`src/rtl/flatten_lane_scheduler.sv`:
```
// Time-multiplexes NumOfImages pixel sources onto NumOfInputs shared lanes into flattening_layer,
// one image group per slot, then drives ImageSize all-invalid flush cycles and pulses done.
module flatten_lane_sel #(
  parameter int BitSize     = 4,
  parameter int NumOfImages = 4,
  parameter int NumOfInputs = 2,
  parameter int Lane        = 0,
  parameter int SW          = 1
) (
  input  logic [SW-1:0]                  slot,
  input  logic [NumOfImages-1:0]         src_valid,
  input  logic [NumOfImages*BitSize-1:0] src_data,
  output logic [BitSize-1:0]             data,
  output logic                           ok,
  output logic [NumOfImages-1:0]         sel
);
  // A lane whose image index is out of range stays idle and never blocks the slot.
  always_comb begin
    data = '0;
    ok   = 1'b1;
    sel  = '0;
    for (int i = 0; i < NumOfImages; i++) begin
      if (i == int'(slot) * NumOfInputs + Lane) begin
        data   = src_data[i*BitSize +: BitSize];
        ok     = src_valid[i];
        sel[i] = 1'b1;
      end
    end
  end
endmodule

module flatten_lane_scheduler #(
  parameter int BitSize        = 4,
  parameter int ImageSize      = 4,
  parameter int NumOfImages    = 4,
  parameter int NumOfInputs    = 2,
  parameter int CyclesPerPixel = 2
) (
  input  logic                           clk,
  input  logic                           res_n,
  input  logic                           start,
  input  logic [NumOfImages-1:0]         src_valid,
  input  logic [NumOfImages*BitSize-1:0] src_data,
  output logic [NumOfImages-1:0]         src_ready,
  input  logic                           fl_ready,
  output logic [NumOfImages-1:0]         fl_valid,
  output logic [NumOfInputs*BitSize-1:0] fl_data,
  output logic                           busy,
  output logic                           done
);
  localparam int SW = (CyclesPerPixel > 1) ? $clog2(CyclesPerPixel) : 1;
  localparam int PW = (ImageSize > 1) ? $clog2(ImageSize) : 1;

  typedef enum logic [1:0] {IDLE, ISSUE, FLUSH, DONE} state_t;
  state_t state, state_nxt;

  logic [SW-1:0] slot_cnt, slot_nxt;
  logic [PW-1:0] pix_cnt, pix_nxt, flush_cnt, flush_nxt;

  logic [NumOfInputs-1:0]                  lane_ok;
  logic [NumOfInputs-1:0][NumOfImages-1:0] lane_sel;
  logic [NumOfInputs-1:0][BitSize-1:0]     lane_data;
  logic [NumOfImages-1:0]                  grp_mask;
  logic accept, last_slot, last_pix, last_flush;

  genvar k;
  generate
    for (k = 0; k < NumOfInputs; k++) begin : g_lane
      flatten_lane_sel #(
        .BitSize(BitSize), .NumOfImages(NumOfImages), .NumOfInputs(NumOfInputs),
        .Lane(k), .SW(SW)
      ) u_lane (
        .slot(slot_cnt), .src_valid(src_valid), .src_data(src_data),
        .data(lane_data[k]), .ok(lane_ok[k]), .sel(lane_sel[k])
      );
    end
  endgenerate

  always_comb begin
    grp_mask = '0;
    for (int j = 0; j < NumOfInputs; j++) grp_mask = grp_mask | lane_sel[j];
  end

  // Whole group or nothing: a slot issues only when every existing image in it is valid.
  assign accept     = (state == ISSUE) && fl_ready && (&lane_ok);
  assign src_ready  = accept ? grp_mask : '0;
  assign last_slot  = (slot_cnt == SW'(CyclesPerPixel - 1));
  assign last_pix   = (pix_cnt == PW'(ImageSize - 1));
  assign last_flush = (flush_cnt == PW'(ImageSize - 1));
  assign busy       = (state != IDLE);
  assign done       = (state == DONE);

  always_comb begin
    state_nxt = state;
    slot_nxt  = slot_cnt;
    pix_nxt   = pix_cnt;
    flush_nxt = flush_cnt;
    case (state)
      IDLE: if (start) begin
        state_nxt = ISSUE;
        slot_nxt  = '0;
        pix_nxt   = '0;
      end
      ISSUE: if (accept) begin
        if (last_slot) begin
          slot_nxt = '0;
          if (last_pix) begin
            state_nxt = FLUSH;
            flush_nxt = '0;
          end else begin
            pix_nxt = pix_cnt + PW'(1);
          end
        end else begin
          slot_nxt = slot_cnt + SW'(1);
        end
      end
      FLUSH: begin
        if (last_flush) state_nxt = DONE;
        else             flush_nxt = flush_cnt + PW'(1);
      end
      DONE:    state_nxt = IDLE;
      default: state_nxt = IDLE;
    endcase
  end

  always_ff @(posedge clk or posedge res_n) begin
    if (res_n) begin
      state     <= IDLE;
      slot_cnt  <= '0;
      pix_cnt   <= '0;
      flush_cnt <= '0;
      fl_valid  <= '0;
      fl_data   <= '0;
    end else begin
      state     <= state_nxt;
      slot_cnt  <= slot_nxt;
      pix_cnt   <= pix_nxt;
      flush_cnt <= flush_nxt;
      fl_valid  <= accept ? grp_mask : '0;
      if (accept)              fl_data <= lane_data;
      else if (state == FLUSH) fl_data <= '0;
    end
  end
endmodule

```
`config.mk`:
```
export PLATFORM = ihp-sg13g2
export DESIGN_NAME = flatten_lane_scheduler
export DESIGN_NICKNAME = d
export VERILOG_FILES = /design/src/rtl/flatten_lane_scheduler.sv
export SDC_FILE = /design/constraint.sdc
export NUM_CORES = 1
export LEC_CHECK = 0
export BUFFER_PORTS_ARGS = -buffer_cell sg13g2_buf_4
export CAP_MARGIN = 20
export CORE_AREA = 20 20 83 86
export CTS_CLUSTER_SIZE = 4
export DETAILED_ROUTE_END_ITERATION = 10
export DIE_AREA = 0 0 103 106
export MAX_ROUTING_LAYER = Metal4
export PLACE_DENSITY = 0.68
export SLEW_MARGIN = 25
export SYNTH_ARGS = -nofsm -noshare
export SYNTH_HDL_FRONTEND = slang
export SYNTH_SLANG_ARGS = --single-unit
```
`constraint.sdc`:
```
create_clock -name clk -period 0.9 [get_ports clk]
set_input_delay 0.135 -clock clk [delete_from_list [all_inputs] [get_ports clk]]
set_output_delay 0.135 -clock clk [all_outputs]
set_load 0.05 [all_outputs]
```
# ---- After elaboration in Yosys (flattened, before gate mapping)
# Index checks and enable logic that the tools add are counted.
dict set report op_classes {
  n_shift 0
  n_eq_ne 15
  n_bitwise 1
  n_addsub 4
  n_reduce_logical 14
  multipliers 0
  n_div 0
  mux 41
  n_lt_le_gt_ge 0
}
# operator count
set op_table {}
lappend op_table {{3-bit by 32-bit == test with 1-bit output (first input constant)} 2}
lappend op_table {{32-bit logical NOT} 2}
lappend op_table {{4-bit two-way mux} 7}
lappend op_table {{2-bit two-way mux} 13}
lappend op_table {{8-bit two-way mux} 2}
lappend op_table {{1-bit two-way mux} 15}
lappend op_table {{5-bit AND reduction} 3}
lappend op_table {{2-bit != test (second input constant)} 7}
lappend op_table {{2-bit == test (second input constant)} 4}
lappend op_table {{2-bit one-hot mux with 2 select lines} 2}
lappend op_table {{2-bit one-hot mux with 4 select lines} 1}
lappend op_table {{2-bit nonzero test} 4}
lappend op_table {{2-bit by 1-bit adder with 2-bit output (second input constant)} 2}
lappend op_table {{3-bit by 4-bit bitwise OR with 4-bit output} 1}
lappend op_table {{2-bit by 1-bit adder with 3-bit output (second input constant)} 1}
lappend op_table {{1-bit by 3-bit == test with 1-bit output (first input constant)} 1}
lappend op_table {{3-bit AND reduction} 1}
lappend op_table {{2-bit by 1-bit == test with 1-bit output (second input constant)} 1}
lappend op_table {{1-bit logical AND} 2}
lappend op_table {{2-bit logical NOT} 1}
lappend op_table {{1-bit one-hot mux with 2 select lines} 1}
lappend op_table {{2-bit AND reduction} 1}
lappend op_table {{1-bit adder (second input constant)} 1}
dict set report word_totals {
  out_inout_bits 18
  reg_bits 19
  inputBits 24
  word_cells 81
  ram_bits 0
  romBits 0
  mem_count 0
  latchBits 0
}

# ---- Depth between registers and ports, before layout
# Gate-level depths: netlist (run 1).
dict set report depth {
  depth_word 10
  mapped_depth 5
  depth_no_buf 4
}

# ---- Cells and area by module
# A second synthesis (run 1) with hierarchy kept.
dict set report unflattened {
  hier_cells 107
  area_unflattened_um2 1881.5
}
# mod seq_area_each_um2 cells_per_inst n_inst area_per_inst_um2
set modules_own_cells {}
lappend modules_own_cells {flatten_lane_scheduler 930.8 87 1 1631.1}
lappend modules_own_cells {flatten_lane_sel 0.0 10 2 125.2}

# ---- Least setup slack after synthesis (run 1)
# No wires, ideal clock.
dict set report synth_timing {
  path_kind {register to output}
  from {reg state[1]}
  to {out src_ready[1]}
  t_arrival_ns 1.013
  path_buffers 1
  path_slack_ns -0.248
  stages_incl_launch_ff 4
  required_time_ns 0.765
  cell_sequence {dfrbpq_1 > nand3b_1 > nor2_2 > buf_1}
}
dict set report synth_between {
  elab_chain_cells 4
}
# element line
set synth_lines {}
lappend synth_lines {{start, declared} 55} ;# state_t state, state_nxt;
lappend synth_lines {{start signal, assigned} 135} ;# state <= state_nxt;
lappend synth_lines {{2-bit by 1-bit == test with 1-bit output} 85} ;# assign accept = (state == ISSUE) && fl_ready && (&lane_ok);
lappend synth_lines {{1-bit logical AND (2 in a row)} 85}
lappend synth_lines {{4-bit two-way mux} 86} ;# assign src_ready = accept ? grp_mask : '0;
lappend synth_lines {{end, declared} 44} ;# output logic [NumOfImages-1:0] src_ready,
# No other way between the ends.

# ---- Final worst setup path (run 1)
dict set report layout_timing {
  from {reg state[1]}
  to {out src_ready[0]}
}
# Same word-level chain as after synthesis.

==> flow_summary.toml, run 1 <==
[run_status]
outcome = "complete, but fails checks"
violations = "negative setup slack"

[sta]
setup_viol = 14
setup_ws_ns = -0.0899
max_freq_mhz = 1010
slew_violations = 0
finalCritPeriodShare_pct = 110
fin_crit_ns = 0.990
slew_headroom_pct = 91.8
hold_viol = 0
timing.setup.tns_ns = -0.691
rsz0062_at_grt = "true"
fin_skew_ns = 0.00556
fanout_violations = 0
worstMarginPinSlew_ns = 0.207

[place]
place_congestion = 0.695
dp.final_hpwl_mm = 2.86
port_buffers = 41

[detailed_routing]
drt-total-wl_mm = 3.74
vias = 835
wire_per_inst_um = 24.3
drc = 0
initialDrtViolationCount = 33
ant_nets = 0
drtPass1Iterations = 4
vias_per_cell = 5.42

[floorplanning]
die_area_um2 = 10900
core_um2 = 3770
tap_cells = 0
start_util_pct = 38.2
die_h_um = 106
std_cell_rows = 16
die_w_um = 103
io_pins = 42

[clock_network]
cts_tree = "built"
htreeDepth = 2
cts_root_buf = "buf_2"
clock_latency_ns = 0.18
cts.clk_slew.worst_paths_ns = 0.06
cts_made_buffers = 5
clk_path_buf_depth = 2
clkSinkCount = 17

[yosys]
synth_seq_area_share_pct = 57.8
synth-main-ff-cell = "dfrbpq_1"
ys_types = 20
netlist_area_um2 = 1440
ys_warn_count = 1
ys_seq_elements = 17
synth_top_cell_area_share_pct = 57.8
postSynthAreaPerCell_um2 = 16.8
synth_top_area_cell = "dfrbpq_1"
synthTopCellsByArea = "dfrbpq_1 (58%), o21ai_1 (8.2%), a22oi_1 (6.8%)"
postSynthCellCount = 86
synth_nets = 110
yosysMostFrequentCell = "dfrbpq_1"
synthTopCellsByCount = "dfrbpq_1 (17), inv_1 (13), o21ai_1 (13)"

[critical_path]
path_max_fanout = 3
end_kind = "output pin"
critPathRequiredTime_ns = 0.76
arrival_ns = 0.85
start_kind = "flip-flop"
crit_type = "flip-flop to output pin"

[cells_and_area]
antennaDiodeCount = 0
synthToLayoutAreaGrowth_pct = 67.4
fill_cells = 194
postLayoutCoreUtil_pct = 63.9
drive_gt1_share_pct = 45.5
final_nets = 177

[grt]
grt_antenna_before_repair = 0
grt_max_degree = 9
overflow = 0
track_usage_pct = 6.82
grt_pass1_vias = 878
grt_pass1_wl_mm = 5.68

[power]
leakagePower_nw = 108
powerDensity_nw_per_um2 = 1190
vdd_drop_max_mv = 10.2

[min_path]
hp-class = "primary input to flip-flop"

[flow_run]
maxCapViolCount = 0
-- cells by family after synthesis --
kind of cell	synth area share, %
AO/OA/AOI/OAI	19.4
AND/OR/NAND/NOR	14.9
buffers and inverters	7.94
flip-flops	57.8
-- what timing repair did --
| item | CTS | global route |
|---|---|---|
| gates resized for setup | 17 | 8 |
| setup endpoints to repair | 15 | 20 |
| hold buffers | 0 | 0 |
| setup buffers | 9 | 1 |
| pin swaps | 2 | 2 |
-- routing by layer --
metal,vias up,global-route usage (%),routed length [um]
Metal4,0,0.138,67
Metal5,-,-,0
Metal2,378,11.7,1800
Metal1,441,-,-
Metal3,16,8.10,1870
-- cells in the final DEF, fill, tap and decap left out, drive strengths merged, types with 2 or more instances in the layout --
cell	n
o21ai	13
inv	16
nand3	4
nand2b	2
buf	70
nand3b	2
nand2	4
a22oi	9
nor2	7
a21oi	4
dfrbpq	17
-- through the flow --
stage          instance area, um2  hold slack (ns)  std cells  power [mW]  setup WS (ns)
2_1_floorplan                1480            0.217         86        2.07         -0.156
3_3_place_gp                 2120            0.293        136        2.48        -0.0270
3_5_place_dp                 2120            0.295        136        2.50        -0.0397
4_1_cts                      2370            0.120        153        2.87         -0.100
5_1_grt                      2410            0.120        154        3.00         -0.171
6_report                     2410            0.131        154        2.88        -0.0899
-- where the power goes --
part | internal (mW) | total [mW] | switching [mW]
clock network | 0.120 | 0.294 | 0.173
logic | 0.486 | 1.13 | 0.642
registers | 1.36 | 1.46 | 0.0917
-- state kept, by name, summed over array words and instances, names as in the netlist --
signal and cells:
pix_cnt 2, state 2, flush_cnt 2, fl_valid 2
last_slot 1, fl_data 8
-- worst paths after layout --
kind	from	cells past startpoint	end	slack, ns
min in group asynchronous	res_n	2	fl_data[0]$_DFFE_PP0P_	0.21
max in group asynchronous	res_n	3	pix_cnt[0]$_DFFE_PP0P_	0.42
setup reg to reg	state[1]$_DFFE_PP0P_	7	fl_data[6]$_DFFE_PP0P_	-0.04
hold reg to reg	fl_data[5]$_DFFE_PP0P_	2	fl_data[5]$_DFFE_PP0P_	0.31
setup / recovery	state[1]$_DFFE_PP0P_	5	src_ready[0]	-0.09
hold / removal	start	2	pix_cnt[0]$_DFFE_PP0P_	0.13
-- layout make-up --
cell class	instances	area [um2]	share of cell area, %
repair buffers	65	931	38.6
flip-flops and latches	17	838	34.8
multi-input cells	51	508	21.1
inverters	13	72.6	3.01
clock buffers	5	45.4	1.88
clock inverters	3	16.3	0.677
-- worst max-delay path, stage by stage (launching register included) --
cell	delay, ns
dfrbpq_2	0.19
nand3b_1	0.11
buf_1	0.10
nor2_2	0.09
buf_8	0.10
buf_8	0.08
No activity file was read; power rests on OpenSTA's default activity.
==> run 2: changes to the inputs <==
- CTS_BUF_LIST: unset -> sg13g2_buf_8
==> flow_summary.toml, run 2 (same netlist as run 1, synthesis figures left out) <==
[clock_network]
clkSinkCount = 17
cts.clk_slew.worst_paths_ns = 0.02
clock_latency_ns = 0.14
clk_path_buf_depth = 2
cts_tree = "built"
cts_root_buf = "buf_8"
htreeDepth = 2
cts_made_buffers = 5

[sta]
hold_viol = 0
slew_headroom_pct = 91.8
worstMarginPinSlew_ns = 0.205
max_freq_mhz = 1070
setup_ws_ns = -0.0357
fanout_violations = 0
finalCritPeriodShare_pct = 104
rsz0062_at_grt = "true"
fin_skew_ns = 0.00219
slew_violations = 0
fin_crit_ns = 0.936
setup_viol = 6
holdWs_ns = 0.171

[power]
totalPowerFinal_mw = 3.24
vdd_drop_max_mv = 13.0
pwr-share-comb_pct = 34.7
p_clk_share_pct = 19.9
seqPwrFrac_pct = 45.4
switching_share_pct = 30.0
leakagePower_nw = 107
switchingPower_mw = 0.970
power.internal_mw = 2.27
powerDensity_nw_per_um2 = 1310

[run_status]
outcome = "complete, but fails checks"
violations = "negative setup slack"

[detailed_routing]
vias = 857
vias_per_cell = 5.60
wire_per_inst_um = 24.7
drt-total-wl_mm = 3.78
initialDrtViolationCount = 33
drc = 0
ant_nets = 0
drtPass1Iterations = 4

[grt]
overflow = 0
grt_max_degree = 9
grt_pass1_wl_mm = 5.66
track_usage_pct = 6.84
grt_antenna_before_repair = 0
grt_pass1_vias = 875

[cells_and_area]
regMostFlops = "fl_data"
drive_gt1_share_pct = 44.4
postLayoutCoreUtil_pct = 65.7
antennaDiodeCount = 0
synthToLayoutAreaGrowth_pct = 72.2
mostFrequentLayoutCells = "buf_4 (36), inv_1 (16), buf_8 (14), dfrbpq_1 (14), o21ai_1 (13)"
final_nets = 176
largest_reg_flops = 8
seq_area_um2 = 838
fill_cells = 185
multi_input_area_um2 = 513
final_common_cell = "buf_4"

[place]
dp.final_hpwl_mm = 2.86
port_buffers = 41
place_congestion = 0.695
post-place-ws_ns = -0.0397

[critical_path]
crit_top_cell = "buf_8"
slowest_stage = "dfrbpq_2"
slowest_delay_ns = 0.20
critical_path_buf_inv_count = 2
start_kind = "flip-flop"
cp_top_family = "simple AND/OR/NAND/NOR gates"
path_max_fanout = 4
arrival_ns = 0.80
critPathRequiredTime_ns = 0.76
crit_type = "flip-flop to output pin"
path_cells = "nand3_1, nor2_2, buf_8, buf_8"
end_kind = "output pin"

[floorplanning]
start_util_pct = 38.2
tap_cells = 0
core_um2 = 3770
std_cell_rows = 16
io_pins = 42
die_h_um = 106
die_area_um2 = 10900
die_w_um = 103

[flow_run]
maxCapViolCount = 0

[min_path]
hp-class = "primary input to flip-flop"
run 2: timing repair:
action,in CTS,in global routing
hold buffers,0,0
setup buffers,8,2
pin swaps,2,3
endpoints found under the setup margin,14,17
gates resized for setup,11,10
hold endpoints to repair,0,0
run 2: layout make-up:
type | instances | share of cell area [%]
inverters | 13 | 2.85
multi-input cells | 51 | 20.7
repair buffers | 64 | 37.2
clock buffers | 5 | 4.75
flip-flops and latches | 17 | 33.8
clock inverters | 3 | 0.658
run 2: per-stage QoR:
| step | TNS, ns | instance area (um2) | instances |
|---|---|---|---|
| floorplan | -1.53 | 1480 | 86 |
| global placement | -0.168 | 2120 | 136 |
| detailed placement | -0.198 | 2120 | 136 |
| CTS | -0.0812 | 2400 | 151 |
| global route | -0.768 | 2480 | 153 |
| finish | -0.162 | 2480 | 153 |
run 2: worst reg2reg max path: cells and delay by family, from the launching register on:
family	cells	stage delay [ns]
buf+inv	3	0.28
simple gates	2	0.20
flops	1	0.18
compound gates	2	0.13
run 2: power by group through the flow:
stage	registers [mW]	clock network, mW	logic (mW)
after floorplan	1.74	0	0.330
after global placement	1.47	0	1.02
after detailed placement	1.47	0	1.02
after CTS	1.47	0.646	1.09
after global routing	1.49	0.691	1.19
final	1.47	0.644	1.12
run 2: layer usage:
layer / part of all wire (%) / wire, um / up-vias / global-route usage, %
Metal3: 51 / 1920 / 19 / 8.33
Metal5: 0 / 0 / - / -
Metal2: 47 / 1790 / 396 / 11.4
Metal1: - / - / 442 / -
Metal4: 2.0 / 74 / 0 / 0.138
run 2: path summary, 6_finish.rpt:
| check | from | cells past startpoint | slack (ns) | end |
|---|---|---|---|---|
| max in group asynchronous | res_n | 3 | 0.38 | flush_cnt[1]$_DFFE_PP0P_ |
| min in group asynchronous | res_n | 2 | 0.25 | fl_data[0]$_DFFE_PP0P_ |
| worst max-delay path | last_slot$_DFFE_PP0P_ | 4 | -0.04 | src_ready[2] |
| worst max register to register | state[1]$_DFFE_PP0P_ | 7 | -0.02 | fl_data[7]$_DFFE_PP0P_ |
| worst min register to register | fl_data[5]$_DFFE_PP0P_ | 2 | 0.30 | fl_data[5]$_DFFE_PP0P_ |
| worst min-delay path | start | 2 | 0.17 | pix_cnt[0]$_DFFE_PP0P_ |
==> run 3: changes to the inputs <==
--- a/config.mk
+++ b/config.mk
@@ -7,2 +7,3 @@
 export LEC_CHECK = 0
+export ABC_CLOCK_PERIOD_IN_PS = 900
 export BUFFER_PORTS_ARGS = -buffer_cell sg13g2_buf_4
--- a/constraint.sdc
+++ b/constraint.sdc
@@ -3,2 +3,2 @@
 set_output_delay 0.135 -clock clk [all_outputs]
-set_load 0.05 [all_outputs]
+set_load 0.1 [all_outputs]
==> flow_summary.toml, run 3 (same netlist as run 1, synthesis figures left out) <==
[clock_network]
cts.clk_slew.worst_paths_ns = 0.02
cts_made_buffers = 5
cts_tree = "built"
clk_path_buf_depth = 2
cts_root_buf = "buf_8"
clock_latency_ns = 0.14
htreeDepth = 2
clkSinkCount = 17

[min_path]
worstHoldStart = "start"
holdPathEnd = "pix_cnt[0]$_DFFE_PP0P_"
hold_depth = 2
hp-class = "primary input to flip-flop"

[floorplanning]
start_util_pct = 38.2
die_area_um2 = 10900
io_pins = 42
tap_cells = 0
std_cell_rows = 16
die_h_um = 106
die_w_um = 103
core_um2 = 3770

[sta]
slew_violations = 0
finalCritPeriodShare_pct = 102
rsz0062_at_grt = "true"
fanout_violations = 0
fin_crit_ns = 0.917
setup_viol = 8
setup_ws_ns = -0.0170
worstMarginPinSlew_ns = 0.147
max_freq_mhz = 1090
fin_skew_ns = 0.00121
hold_viol = 0
timing.setup.tns_ns = -0.0508
slew_headroom_pct = 94.1

[detailed_routing]
drtPass1Iterations = 4
drc = 0
initialDrtViolationCount = 48
drt-total-wl_mm = 3.73
ant_nets = 0
wire_per_inst_um = 25.4
vias = 795
vias_per_cell = 5.41

[grt]
grt_max_degree = 9
grt_pass1_wl_mm = 5.93
overflow = 0
grt_pass1_vias = 891
track_usage_pct = 7.44
grt_antenna_before_repair = 0

[cells_and_area]
seq_area_um2 = 838
mostFrequentLayoutCells = "buf_4 (37), inv_1 (15), dfrbpq_1 (14)"
postLayoutCoreUtil_pct = 63.8
multi_input_area_um2 = 501
synthToLayoutAreaGrowth_pct = 67.1
drive_gt1_share_pct = 44.9
regMostFlops = "fl_data"
antennaDiodeCount = 0
final_nets = 170
final_common_cell = "buf_4"
largest_reg_flops = 8
fill_cells = 214
fin_area_um2 = 2410

[critical_path]
critical_path_buf_inv_count = 1
ff2ff_setup_slack_ns = -0.01
reg2reg_depth = 6
critPathRequiredTime_ns = 0.76
r2r-start = "state[1]$_DFFE_PP0P_"
arrival_ns = 0.78
cp_top_family = "simple AND/OR/NAND/NOR gates"
path_max_fanout = 4
end_kind = "output pin"
crit_type = "flip-flop to output pin"
rr_endpoint = "fl_data[7]$_DFFE_PP0P_"
slowest_delay_ns = 0.19
start_kind = "flip-flop"
path_cells = "nand3b_1, nor2_2, buf_8"
slowest_stage = "dfrbpq_2"

[place]
place_congestion = 0.712
dp.final_hpwl_mm = 3.08
place_area_um2 = 2120
port_buffers = 41

[power]
p_clk_share_pct = 17.7
switching_share_pct = 37.0
vdd_drop_max_mv = 13.5
seqPwrFrac_pct = 41.2
totalPowerFinal_mw = 3.58
pwr-share-comb_pct = 41.1
powerDensity_nw_per_um2 = 1490
leakagePower_nw = 106
switchingPower_mw = 1.32
power.internal_mw = 2.26

[run_status]
violations = "negative setup slack"
outcome = "complete, but fails checks"

[flow_run]
maxCapViolCount = 0
run 3: repair_timing:
item / CTS / global route
gates resized for setup: 10 / 4
hold buffers: 0 / 0
setup endpoints to repair: 6 / 19
pin swaps: 4 / 2
setup buffers: 2 / 1
run 3: power by group through the flow:
| stage | clock, mW | sequential [mW] | combinational, mW |
|---|---|---|---|
| 2_1_floorplan | 0 | 2.05 | 0.417 |
| 3_3_place_gp | 0 | 1.46 | 1.40 |
| 3_5_place_dp | 0 | 1.48 | 1.41 |
| 4_1_cts | 0.648 | 1.47 | 1.47 |
| 5_1_grt | 0.684 | 1.50 | 1.54 |
| 6_report | 0.634 | 1.47 | 1.47 |
run 3: how the worst max path moves through the flow:
| stage | start | end | slack, ns | depth (start not counted) |
|---|---|---|---|---|
| after detailed placement | state[1]$_DFFE_PP0P_ | flush_cnt[1]$_DFFE_PP0P_ | -0.005 | 5 |
| after CTS | state[1]$_DFFE_PP0P_ | src_ready[0] | -0.04 | 4 |
| after global placement | fl_ready | fl_data[2]$_DFFE_PP0P_ | 0.002 | 7 |
| final | last_slot$_DFFE_PP0P_ | src_ready[0] | -0.02 | 3 |
| after global routing | state[1]$_DFFE_PP0P_ | src_ready[0] | -0.09 | 4 |
| after floorplan | state[1]$_DFFE_PP0P_ | src_ready[1] | -0.35 | 3 |
run 3: metal layers:
layer	global-route usage, %	vias to the layer above	routed length [um]
Metal4	0	0	102
Metal3	8.49	16	1780
Metal5	-	-	0
Metal1	-	430	-
Metal2	13.4	349	1840
run 3: area by class of cell:
class / count / share of cell area [%]
Multi-Input combinational cell: 51 / 20.8
Sequential cell: 17 / 34.8
Clock buffer: 5 / 4.90
Clock inverter: 3 / 0.678
Inverter: 13 / 3.01
Timing Repair Buffer: 58 / 35.8
run 3: metrics by stage:
step / hold slack (ns) / setup WS (ns) / instances
2_1_floorplan: 0.217 / -0.346 / 86
3_3_place_gp: 0.289 / 0.00186 / 136
3_5_place_dp: 0.295 / -0.00526 / 136
4_1_cts: 0.157 / -0.0413 / 146
5_1_grt: 0.163 / -0.0870 / 147
6_report: 0.161 / -0.0170 / 147
